==> src/rtl/regfile_wb_queue.sv <==
// regfile_wb_queue: in-order write queue in front of the register file write port.
// It forwards the newest pending write to the Rs/Rt lookups.
module regfile_wb_queue #(
    parameter int DEPTH  = 4,
    parameter int DATA_W = 32,
    parameter int ADDR_W = 5
) (
    input  logic                     clk,
    input  logic                     rst_n,
    input  logic                     in_valid,
    output logic                     in_ready,
    input  logic [ADDR_W-1:0]        in_rd,
    input  logic [DATA_W-1:0]        in_data,
    input  logic                     wr_stall,
    output logic                     reg_write,
    output logic [ADDR_W-1:0]        wr_rd,
    output logic [DATA_W-1:0]        wr_data,
    input  logic [ADDR_W-1:0]        fwd_rs,
    input  logic [ADDR_W-1:0]        fwd_rt,
    output logic                     fwd_rs_hit,
    output logic                     fwd_rt_hit,
    output logic [DATA_W-1:0]        fwd_rs_data,
    output logic [DATA_W-1:0]        fwd_rt_data,
    output logic [$clog2(DEPTH):0]   count
);
    localparam int PW = $clog2(DEPTH);
    localparam int CW = PW + 1;

    logic [ADDR_W-1:0] rd_q   [DEPTH];
    logic [DATA_W-1:0] data_q [DEPTH];
    logic [PW-1:0]     head, tail;
    logic              enq;
    logic              empty;

    assign empty     = (count == '0);
    assign in_ready  = (count < CW'(DEPTH));
    assign enq       = in_valid && in_ready && (in_rd != '0);
    assign reg_write = !empty && !wr_stall;
    assign wr_rd     = empty ? '0 : rd_q[head];
    assign wr_data   = empty ? '0 : data_q[head];

    always_ff @(posedge clk or negedge rst_n) begin
        if (!rst_n) begin
            head  <= '0;
            tail  <= '0;
            count <= '0;
        end else begin
            if (enq)
                tail <= tail + PW'(1);
            if (reg_write)
                head <= head + PW'(1);
            count <= count + CW'(enq) - CW'(reg_write);
        end
    end

    always_ff @(posedge clk) begin
        if (enq) begin
            rd_q[tail]   <= in_rd;
            data_q[tail] <= in_data;
        end
    end

    // Walk entries oldest to newest so the newest match overrides older ones.
    always_comb begin
        fwd_rs_hit  = 1'b0;
        fwd_rt_hit  = 1'b0;
        fwd_rs_data = '0;
        fwd_rt_data = '0;
        for (int i = 0; i < DEPTH; i++) begin
            if (CW'(i) < count && fwd_rs != '0 && rd_q[head + PW'(i)] == fwd_rs) begin
                fwd_rs_hit  = 1'b1;
                fwd_rs_data = data_q[head + PW'(i)];
            end
            if (CW'(i) < count && fwd_rt != '0 && rd_q[head + PW'(i)] == fwd_rt) begin
                fwd_rt_hit  = 1'b1;
                fwd_rt_data = data_q[head + PW'(i)];
            end
        end
    end
endmodule

==> config.mk <==
export PLATFORM = ihp-sg13g2
export DESIGN_NAME = regfile_wb_queue
export DESIGN_NICKNAME = d
export VERILOG_FILES = /design/src/rtl/regfile_wb_queue.sv
export SDC_FILE = /design/constraint.sdc
export NUM_CORES = 1
export LEC_CHECK = 0
export BUFFER_PORTS_ARGS = -buffer_cell sg13g2_buf_4
export CAP_MARGIN = 20
export CORE_AREA = 18 18 318 321
export DETAILED_ROUTE_END_ITERATION = 7
export DIE_AREA = 0 0 336 339
export HOLD_SLACK_MARGIN = 0.12
export SLEW_MARGIN = 20
export SYNTH_ARGS = -nofsm -noshare
export SYNTH_HDL_FRONTEND = slang
export SYNTH_SLANG_ARGS = --single-unit
==> constraint.sdc <==
create_clock -name clk -period 5 [get_ports clk]
set_clock_uncertainty 0.05 [all_clocks]
set_input_delay 0.5 -clock clk [delete_from_list [all_inputs] [get_ports clk]]
set_output_delay 0.5 -clock clk [all_outputs]
set_load 0.1 [all_outputs]
==> results of run 1 <==
## flip-flops by register name (all words and copies together), names as in the netlist
signal and count:
head 2, tail 2, count 3, data_q 128, rd_q 20
## worst max-delay path: stages, from the launching register on
cell and delay [ns]:
dfrbpq_1 0.24, buf_1 0.21, buf_1 0.27, buf_1 0.25, mux4_1 0.31, xnor2_1 0.13
nor4_2 0.36, buf_1 0.27, buf_1 0.26, buf_1 0.22, buf_1 0.19, nor3_1 0.08
a221oi_1 0.11, buf_4 0.22
## cells in the mapped netlist (2+ instances only)
cell | number | share of area
nand3_1 | 4 | 0.0016
xnor2_1 | 39 | 0.025
buf_16 | 4 | 0.0082
mux2_2 | 2 | 0.0018
buf_8 | 7 | 0.0074
and2_1 | 10 | 0.0041
nand2b_1 | 29 | 0.012
buf_4 | 37 | 0.024
mux4_1 | 20 | 0.034
mux2_1 | 327 | 0.27
nand4_1 | 7 | 0.0034
dfrbpq_1 | 155 | 0.34
o21ai_1 | 95 | 0.039
buf_2 | 70 | 0.029
buf_1 | 46 | 0.015
a21oi_1 | 97 | 0.040
a22oi_1 | 5 | 0.0024
nand3b_1 | 5 | 0.0029
and4_1 | 6 | 0.0039
nor3_1 | 32 | 0.013
nand2_1 | 69 | 0.023
xor2_1 | 3 | 0.0020
inv_1 | 41 | 0.010
nor4_1 | 30 | 0.015
a221oi_1 | 59 | 0.039
nor2_1 | 37 | 0.012
or4_1 | 5 | 0.0033
nor4_2 | 2 | 0.0020
a21o_1 | 4 | 0.0023
nor2b_1 | 36 | 0.015
## kinds of logic (layout without fill, tap and decap cells)
| family | after synthesis | after routing | synth area share |
|---|---|---|---|
| other | 1 | 148 | 0.000327 |
| buffers and inverters | 206 | 404 | 0.0938 |
| multiplexers | 349 | 349 | 0.303 |
| XOR/XNOR | 42 | 42 | 0.0274 |
| AND/OR/NAND/NOR | 275 | 275 | 0.112 |
| flip-flops | 155 | 155 | 0.342 |
| AO/OA/AOI/OAI | 260 | 260 | 0.122 |
## through the flow
stage | hold slack (ns) | cell area (µm²) | cells
2_1_floorplan | 0.257 | 23300 | 1435
3_3_place_gp | 0.239 | 24800 | 1579
3_5_place_dp | 0.253 | 24800 | 1579
4_1_cts | 0.264 | 27100 | 1633
5_1_grt | 0.275 | 27100 | 1633
6_report | 0.260 | 27100 | 1633
## worst max path at each step
| stage | slack, ns | endpoint | from | depth (start not counted) |
|---|---|---|---|---|
| after floorplan | 1.96 | fwd_rs_data[20] | fwd_rs[2] | 11 |
| after global placement | 1.48 | fwd_rs_data[11] | head[1] | 13 |
| after detailed placement | 1.37 | fwd_rs_data[11] | head[1] | 13 |
| after CTS | 1.01 | fwd_rs_data[11] | head[1] | 13 |
| after global routing | 0.78 | fwd_rs_data[10] | head[1] | 13 |
| final | 1.05 | fwd_rs_data[11] | head[1] | 13 |
## routing by layer
| metal | track usage | up-vias |
|---|---|---|
| Metal5 | 0.0000601 | - |
| Metal4 | 0.00451 | 12 |
| Metal3 | 0.110 | 485 |
| Metal2 | 0.157 | 4966 |
| Metal1 | - | 5316 |
## area by class of cell
cell class	count	area, µm²	share of cell area
clock inverter	5	27.2	0.00101
timing repair buffer	308	3380	0.125
tie	148	1070	0.0397
clock buffer	49	2220	0.0821
inverter	42	230	0.00851
sequential	155	7590	0.281
multi-input combinational	926	12500	0.463
==> summary.md, run 1 <==
| Metric | Value |
|---|---|
| Global-route wire length before repair | `86.5 mm` |
| Drt total wl | `58.2 mm` |
| Max-fanout violation count | `1` |
| Syn avg cell area | `17.2 µm²` |
| Worst skew pair latency | `0.30 ns` |
| Register area share after synthesis | `0.342` |
| Post-route DRC | `0` |
| PortBufs | `158` |
| Syn Std Cell Area | `22200 µm²` |
| Tcrit/Tclk final | `0.791` |
| Outcome | `complete, but fails checks` |
| Final hold violation count | `0` |
| Detailed Place HPWL | `46.7 mm` |
| Fill cells | `5868` |
| R2R depth | `8` |
| CTS Buffer Depth | `3` |
| Initial Utilization | `0.248` |
| DRT iter0 DRCs | `837` |
| Fin worst setup slack | `1.05 ns` |
| Die height | `339 µm` |
| Hold Crit Start | `tail[0]` |
| Synth Instances | `1288` |
| Well Taps | `0` |
| CTS sink cnt | `155` |
| Hold Path End | `tail[0]` |
| Final Wtd Congestion | `0.536` |
| Area Growth Syn to Fin | `21.8%` |
| Slew Limit Fails | `0` |
| Synth unique cells | `35` |
| Root Driver | `buf_16` |
| Worst reg2reg endpoint | `data_q[1][16]` |
| Kind of end point of the critical path | `output port` |
| WL Metal4 | `2.92 mm` |
| Required time of the worst setup path | `4.45 ns` |
| Worst slew pin tran | `0.672 ns` |
| PostCTS Resize Cnt | `0` |
| Startpoint types | `flop` |
| Synth Warn # | `1` |
| FMAX | `0.253 GHz` |
| FP Rows | `79` |
| Most common cell after layout, fill and taps aside | `mux2_1` |
| Final TNS setup | `0 ns` |
| WL/cell | `35.7 µm` |
| R2r setup slk | `2.44 ns` |
| Final ANT Viol Nets | `0` |
| Post-CTS Hold Fix Bufs | `0` |
| Core Util, Final | `0.303` |
| Layout cell share with drive strength beyond 1 | `0.130` |
| CTS tree | `built` |
| WP data arrival | `3.40 ns` |
| Grt ovf | `0` |
| DP Worst Slack | `1.37 ns` |
| Total CTS buffers | `49` |
| Critical setup path kind | `reg2out` |
| Die X | `336 µm` |
| DRT Pass-1 Iters | `5` |
| Total track usage | `0.0668` |
| Time the worst path needs with I/O delays and setup | `3.95 ns` |
| Final layout net count | `1681` |
| CP Max Fanout | `8` |
| Largest net degree at the start of global routing | `17` |
| Antenna cells | `0` |
| Initial antenna violation count | `0` |
| Core Box Area | `89400 µm²` |
| Post-route Metal2 wirelength | `28.6 mm` |
| Vias | `10800` |
| Setup violators final | `0` |
| Hold path depth | `1` |
| Max_cap viols | `0` |
| Top routing layer used | `Metal5` |
| Most frequent cells in the layout | `mux2_1, buf_4, dfrbpq_1, buf_1, tiehi` |
| Routed wl Metal3 | `26.7 mm` |
| Clock slew at the register clock pins of the worst setup and hold paths | `0.02 ns` |
| Post-synth top flop | `dfrbpq_1` |
| Reg2reg start | `count[2]` |
| Worst relative slew slack | `0.732` |
| Failing checks | `max-fanout violations` |
| Vias in the first global route | `11000` |
| Vias per cell | `6.60` |
| Hold Crit Class | `reg2reg` |
| Flops & latches, synth | `155` |
| H-tree lvl count | `5` |
| Die area | `114000 µm²` |
| RSZ-0062 raised after global routing | `false` |
| I/O Pins | `159` |
| Setup Buffers After CTS | `0` |
Power of run 1 is left out: the tool's default activity adds up to more than one toggle a clock period on the data nets, which glitch-free logic cannot reach.
==> run 2: changes to the inputs <==
clock period = 3.2 ns   (was 5 ns; I/O delays follow)
==> run 2 against run 1 <==
The run still ends with max-fanout violations unresolved. First-iteration DRC count shrank 8.4%. Count of clock-buffer cells in the layout is the same. Critical path type unchanged. Non-clock buffer count grew 50. Largest cell class unchanged.
==> summary.md, run 2 (same netlist as run 1, synthesis figures left out) <==
| Metric | Value |
|---|---|
| Detailed Place HPWL | `46.8 mm (+0.16%)` |
| Final Wtd Congestion | `0.527 (-1.6%)` |
| Setup violators final | `0 (unchanged)` |
| Critical setup path kind | `reg2out` |
| DRT iter0 DRCs | `767 (-8.4%)` |
| Fill cells | `5834 (-0.58%)` |
| Required time of the worst setup path | `2.83 ns (-1.62 ns)` |
| Largest net degree at the start of global routing | `17 (unchanged)` |
| FP Rows | `79 (unchanged)` |
| Tcrit/Tclk final | `0.939` |
| Hold Crit Class | `in2reg` |
| Well Taps | `0 (unchanged)` |
| Failing checks | `max-fanout violations` |
| CTS Buffer Depth | `3 (unchanged)` |
| R2r setup slk | `0.99 ns (-1.45 ns)` |
| Total track usage | `0.0670 (+0.000198)` |
| Setup Buffers After CTS | `0 (unchanged)` |
| Initial antenna violation count | `0 (unchanged)` |
| Vias per cell | `6.51 (-1.3%)` |
| CTS sink cnt | `155 (unchanged)` |
| Startpoint types | `flop` |
| Post-route DRC | `0 (unchanged)` |
| Final ANT Viol Nets | `0 (unchanged)` |
| Die X | `336 µm (unchanged)` |
| Worst slew pin tran | `0.519 ns (-0.153 ns)` |
| Die area | `114000 µm² (unchanged)` |
| Layout cell share with drive strength beyond 1 | `0.157 (+0.0270)` |
| Vias | `11000 (+1.7%)` |
| Slew Limit Fails | `0 (unchanged)` |
| Most common cell after layout, fill and taps aside | `mux2_1` |
| Area after DPL | `25100 µm² (+1.0%)` |
| PortBufs | `158 (unchanged)` |
| Drt total wl | `59.0 mm (+1.2%)` |
| Initial Utilization | `0.248 (unchanged)` |
| Grt ovf | `0 (unchanged)` |
| Max_cap viols | `0 (unchanged)` |
| Register area | `7590 µm² (unchanged)` |
| Total CTS buffers | `49 (unchanged)` |
| Die height | `339 µm (unchanged)` |
| CP Max Fanout | `8 (unchanged)` |
| Max-fanout violation count | `1 (unchanged)` |
| Footprint of the multi-input gates | `12500 µm² (about the same)` |
| Largest regs | `data_q (128), rd_q (20), count (3)` |
| Worst skew pair latency | `0.30 ns (about the same)` |
| Worst relative slew slack | `0.793 (+0.0611)` |
| Final layout net count | `1731 (+3.0%)` |
| WL/cell | `35.0 µm (-1.8%)` |
| H-tree lvl count | `5 (unchanged)` |
| Area Growth Syn to Fin | `25.8%` |
| Most frequent cells in the layout | `mux2_1, buf_4, dfrbpq_1, tiehi, buf_1` |
| Vias in the first global route | `11100 (+1.8%)` |
| Max reg flops | `128 (unchanged)` |
| Outcome | `complete, but fails checks` |
| Global-route wire length before repair | `86.6 mm (about the same)` |
| Clock slew at the register clock pins of the worst setup and hold paths | `0.02 ns (about the same)` |
| Root Driver | `buf_16` |
| Core Box Area | `89400 µm² (unchanged)` |
| CTS tree | `built` |
| Time the worst path needs with I/O delays and setup | `3.00 ns` |
| DRT Pass-1 Iters | `5 (unchanged)` |
| I/O Pins | `159 (unchanged)` |
| Final hold violation count | `0 (unchanged)` |
| Post-route cell area | `28000 µm² (+3.3%)` |
| WP data arrival | `2.63 ns (-0.77 ns)` |
| Antenna cells | `0 (unchanged)` |
| Kind of end point of the critical path | `output port` |
| Core Util, Final | `0.313 (+0.00996)` |
| FMAX | `0.333 GHz` |
| Reg with most FFs | `data_q` |
run 2: cell types whose count changed in the layout (fill, tap and decap cells not counted):
cell,delta
or4_1,-2
dlygate4sd3_1,+33
buf_1,-30
and4_1,-2
or4_2,+2
and4_2,+2
buf_8,+8
buf_4,+3
nor2_2,+1
nor2_1,-1
buf_2,+36
run 2: cell type report:
cell class / count / area share
multi-input cells: 926 / 0.449
flip-flops and latches: 155 / 0.272
repair buffers: 358 / 0.152
clock buffers: 49 / 0.0795
tie cells: 148 / 0.0384
inverters: 42 / 0.00824
clock inverters: 5 / 0.000974
run 2: metal layers:
metal	global-route usage	wire length (µm)	vias to the layer above
Metal5	0	20	-
Metal4	0.00506	3130	3
Metal3	0.110	26500	427
Metal2	0.157	29300	5118
Metal1	-	-	5412
run 2: stage by stage:
stage          hold slack, ns  std cells  worst slack, ns  TNS (ns)
2_1_floorplan           0.257       1435            0.444         0
3_3_place_gp            0.239       1596            0.360         0
3_5_place_dp            0.253       1596            0.313         0
4_1_cts                 0.121       1651          -0.0247   -0.0929
5_1_grt                 0.121       1683          -0.0168   -0.0245
6_report                0.181       1683            0.196         0
run 2: repair_timing:
| action | CTS | global route |
|---|---|---|
| hold buffers | 1 | 32 |
| pin swaps | 0 | 2 |
| hold endpoints to repair | 1 | 118 |
| endpoints found under the setup margin | 16 | 49 |
| resized for setup | 3 | 29 |
run 2: final timing paths:
check	start	end	depth (start not counted)
setup / recovery	head[0]	fwd_rs_data[22]	13
hold / removal	in_data[31]	data_q[2][31]	2
setup reg to reg	count[2]	data_q[1][2]	8
hold reg to reg	tail[0]	tail[0]	1
max in group asynchronous	rst_n	tail[0]	2
min in group asynchronous	rst_n	count[1]	2
run 2: critical path: stages (launching register included):
cell      delay (ns)
dfrbpq_1        0.31
buf_8           0.16
buf_2           0.13
mux4_1          0.17
xnor2_1         0.10
nand4_1         0.15
nor4_2          0.22
buf_2           0.19
buf_2           0.18
buf_2           0.16
buf_1           0.17
nor3_1          0.09
a221oi_1        0.11
buf_4           0.21
Power of run 2 is left out for the same reason.
==> run 3: changes to the inputs <==
ABC_AREA = 1   (was unset)
CAP_MARGIN = unset   (was 20)
CORE_AREA = 18 18 344 347   (was 18 18 318 321)
CTS_CLUSTER_DIAMETER = 200   (was unset)
DIE_AREA = 0 0 362 365   (was 0 0 336 339)
==> run 3 against run 2 <==
The flow still finishes with violations (max-fanout violations). Count of clock-buffer cells in the layout stayed put. Sequential share of layout area is 2.9 points lower. Worst setup slack better by 0.067 ns. Critical path type unchanged. Core utilization decreased by 1.6 points. Critical endpoint is now fwd_rs_data[12].
==> summary.md, run 3 <==
| Metric | Value |
|---|---|
| Outcome | `complete, but fails checks` |
| Failing checks | `max-fanout violations` |
| Critical setup path kind | `reg2out` |
| Setup violators final | `0 (unchanged)` |
| Well Taps | `0 (unchanged)` |
| Sw Pwr | `8.37 mW` |
| Top cell by count, worst path | `buf_1` |
| Core Box Area | `106000 µm² (+18%)` |
| CTS sink cnt | `155 (unchanged)` |
| Grt ovf | `0 (unchanged)` |
| Clock share of power | `0.174` |
| Share of the synthesized area in the top cell type | `0.289 (-0.0529)` |
| H-tree lvl count | `5 (unchanged)` |
| R2r setup slk | `1.29 ns (+0.30 ns)` |
| Max reg flops | `128 (unchanged)` |
| CTS tree | `built` |
| Die area | `132000 µm² (+16%)` |
| Slowest stage delay, CP | `0.27 ns (-0.04 ns)` |
| FP Rows | `86 (+8.9%)` |
| Crit-path slowest cell | `dfrbpq_1` |
| Antenna cells | `0 (unchanged)` |
| Initial Utilization | `0.248 (about the same)` |
| Required time of the worst setup path | `2.83 ns (about the same)` |
| Vias per cell | `5.31 (-18%)` |
| Time the worst path needs with I/O delays and setup | `2.94 ns (-0.0667 ns)` |
| Power Density | `558 nW/µm²` |
| Leakage | `4810 nW` |
| Most common cell after layout, fill and taps aside | `nand2_1` |
| Crit path max-delay family | `buffers and inverters` |
| I/O Pins | `159 (unchanged)` |
| Worst relative slew slack | `0.801 (+0.00777)` |
| Sequential Power Share | `0.243` |
| Syn Std Cell Area | `26300 µm² (+18%)` |
| Area Growth Syn to Fin | `19.2%` |
| Top cell type by total area after synthesis | `dfrbpq_1` |
| Detailed Place HPWL | `51.1 mm (+9.3%)` |
| Vias in the first global route | `14600 (+31%)` |
| Final ANT Viol Nets | `0 (unchanged)` |
| Worst reg2reg endpoint | `data_q[1][25]` |
| Sw Share | `0.478` |
| Drt total wl | `61.0 mm (+3.4%)` |
| Placed cell count | `2602 (+63%)` |
| VDD IR max | `17.2 mV` |
| Die height | `365 µm (+7.7%)` |
| Hold Crit Class | `in2async` |
| Final TNS setup | `0 ns (unchanged)` |
| CP Buf/Inv Count | `7 (unchanged)` |
| Global-route wire length before repair | `94.0 mm (+8.5%)` |
| Max-fanout violation count | `1 (unchanged)` |
| Internal | `9.12 mW` |
| Most frequent cells in the layout | `nand2_1, o21ai_1, inv_1, buf_1, buf_4` |
| Initial antenna violation count | `0 (unchanged)` |
| Kind of end point of the critical path | `output port` |
| Largest net degree at the start of global routing | `17 (unchanged)` |
| Most frequent cell after synthesis | `nand2_1` |
| Reg2reg start | `count[2]` |
| Final hold violation count | `0 (unchanged)` |
| FMAX | `0.340 GHz (+2.3%)` |
| Root Driver | `buf_16` |
| Slew Limit Fails | `0 (unchanged)` |
| Layout cell share with drive strength beyond 1 | `0.174 (+0.0169)` |
| Synth Instances | `2233 (+73%)` |
| Post-synth top flop | `dfrbpq_1` |
| Total CTS buffers | `49 (unchanged)` |
| R2R depth | `8 (unchanged)` |
| DRT Pass-1 Iters | `5 (unchanged)` |
| Register area share after synthesis | `0.289 (-0.0529)` |
| Synth unique cells | `30 (-14%)` |
| Critical-path cell list | `buf_1 -> buf_1 -> buf_1 -> o21ai_1 -> nand2_1 -> nand2_2 -> xnor2_1 -> nand2_1 -> buf_4 -> buf_1 -> buf_1 -> nor3_2 -> nor2b_1 -> nand2_2 -> nand2_2 -> nand2_1 -> buf_4` |
| PortBufs | `158 (unchanged)` |
| Flops & latches, synth | `155 (unchanged)` |
| WL/cell | `22.9 µm (-35%)` |
| CTS Buffer Depth | `3 (unchanged)` |
| Startpoint types | `flop` |
| Synth area leaders | `dfrbpq_1, nand2_1, o21ai_1` |
| Tcrit/Tclk final | `0.918 (-0.0208)` |
| WP data arrival | `2.57 ns (-0.06 ns)` |
| Clock slew at the register clock pins of the worst setup and hold paths | `0.02 ns (about the same)` |
| Commonest cells in the netlist | `nand2_1, o21ai_1, inv_1, dfrbpq_1, nor2_1` |
| Vias | `14100 (+29%)` |
| Post-route DRC | `0 (unchanged)` |
| Synth Warn # | `1 (unchanged)` |
| Post-CTS Hold Fix Bufs | `0 (-1)` |
| Final layout net count | `2709 (+56%)` |
| Largest regs | `data_q (128), rd_q (20), count (3)` |
| Worst slew pin tran | `0.500 ns (-0.0195 ns)` |
| RSZ-0062 raised after global routing | `false` |
| Final Non-Filler Cells | `2661 (+58%)` |
| Total track usage | `0.0604 (-0.00661)` |
| Logic pwr share | `0.582` |
| Worst skew pair latency | `0.30 ns (about the same)` |
| Final Wtd Congestion | `0.526 (-0.27%)` |
| Die X | `362 µm (+7.7%)` |
| Max_cap viols | `0 (unchanged)` |
| DRT iter0 DRCs | `620 (-19%)` |
| Syn avg cell area | `11.8 µm² (-32%)` |
| CP Max Fanout | `8 (unchanged)` |
| Reg with most FFs | `data_q` |
## run 3: cell types whose count changed in the layout (fill, tap and decap cells not counted), moves of 112 or more
cell     change
inv_1      +180
mux2_1     -327
nand2_1    +527
nand2_2    +126
nor2_1     +112
o21ai_1    +251
## run 3: area by class of cell
class / instances / area, µm²
fillers: 7318 / 74500
multi-input cells: 1678 / 15000
flip-flops and latches: 155 / 7590
repair buffers: 402 / 4190
clock buffers: 49 / 2220
inverters: 224 / 1240
tie cells: 148 / 1070
clock inverters: 5 / 27.2
## run 3: power groups by stage
stage / sequential [mW] / clock (mW) / combinational (mW)
finish: 4.26 / 3.05 / 10.2
global route: 4.34 / 3.17 / 11.2
CTS: 4.27 / 3.08 / 10.2
detailed placement: 4.28 / 0 / 10.1
global placement: 4.27 / 0 / 10.0
floorplan: 4.19 / 0 / 7.90
## run 3: worst register-to-register path: stages (launching register included)
cell and delay, ns:
dfrbpq_1 0.17, buf_1 0.15, nor2b_1 0.11, nand2_1 0.14, nor2_1 0.16, nand2_1 0.46, buf_1 0.22, buf_1 0.17
o21ai_1 0.13
## run 3: how the worst max path moves through the flow
| stage | startpoint | endpoint | slack, ns | depth (start not counted) |
|---|---|---|---|---|
| 2_1_floorplan | count[2] | fwd_rs_hit | 0.80 | 8 |
| 3_3_place_gp | head[1] | fwd_rs_data[9] | 0.50 | 16 |
| 3_5_place_dp | head[0] | fwd_rs_data[31] | 0.44 | 16 |
| 4_1_cts | head[0] | fwd_rs_data[31] | 0.07 | 16 |
| 5_1_grt | head[1] | fwd_rt_data[12] | 0.01 | 15 |
| 6_report | head[0] | fwd_rs_data[12] | 0.26 | 17 |
## run 3: logic make-up after synthesis
| logic type | Yosys count | share of synthesized area |
|---|---|---|
| compound gates | 414 | 0.148 |
| xor+xnor | 43 | 0.0237 |
| buf+inv | 399 | 0.140 |
| flops | 155 | 0.289 |
| other cells | 1 | 0.000276 |
| simple gates | 1221 | 0.399 |
## run 3: through the flow
stage	utilization	power [mW]	cell area [µm²]	setup WS (ns)	hold WS, ns
floorplan	-	12.1	27400	0.796	0.210
global placement	0.274	14.3	29000	0.501	0.225
detailed placement	0.274	14.4	29000	0.442	0.230
CTS	0.296	17.5	31300	0.0721	0.141
global route	0.296	18.7	31300	0.0130	0.148
finish	0.296	17.5	31300	0.263	0.191
## run 3: layer usage
| layer | vias up | share of wire | GRT usage | wire length [µm] |
|---|---|---|---|---|
| Metal1 | 7805 | - | - | - |
| Metal2 | 6193 | 0.45 | 0.123 | 27300 |
| Metal3 | 139 | 0.54 | 0.118 | 33000 |
| Metal4 | 0 | 0.011 | 0 | 691 |
| Metal5 | - | 0 | 0 | 0 |
## run 3: repair_timing
action | 4_1_cts | 5_1_grt
resized for setup | 0 | 2
endpoints found under the setup margin | 0 | 49
setup buffers | 0 | 5
Note: power is estimated with default switching activity, not from simulation.
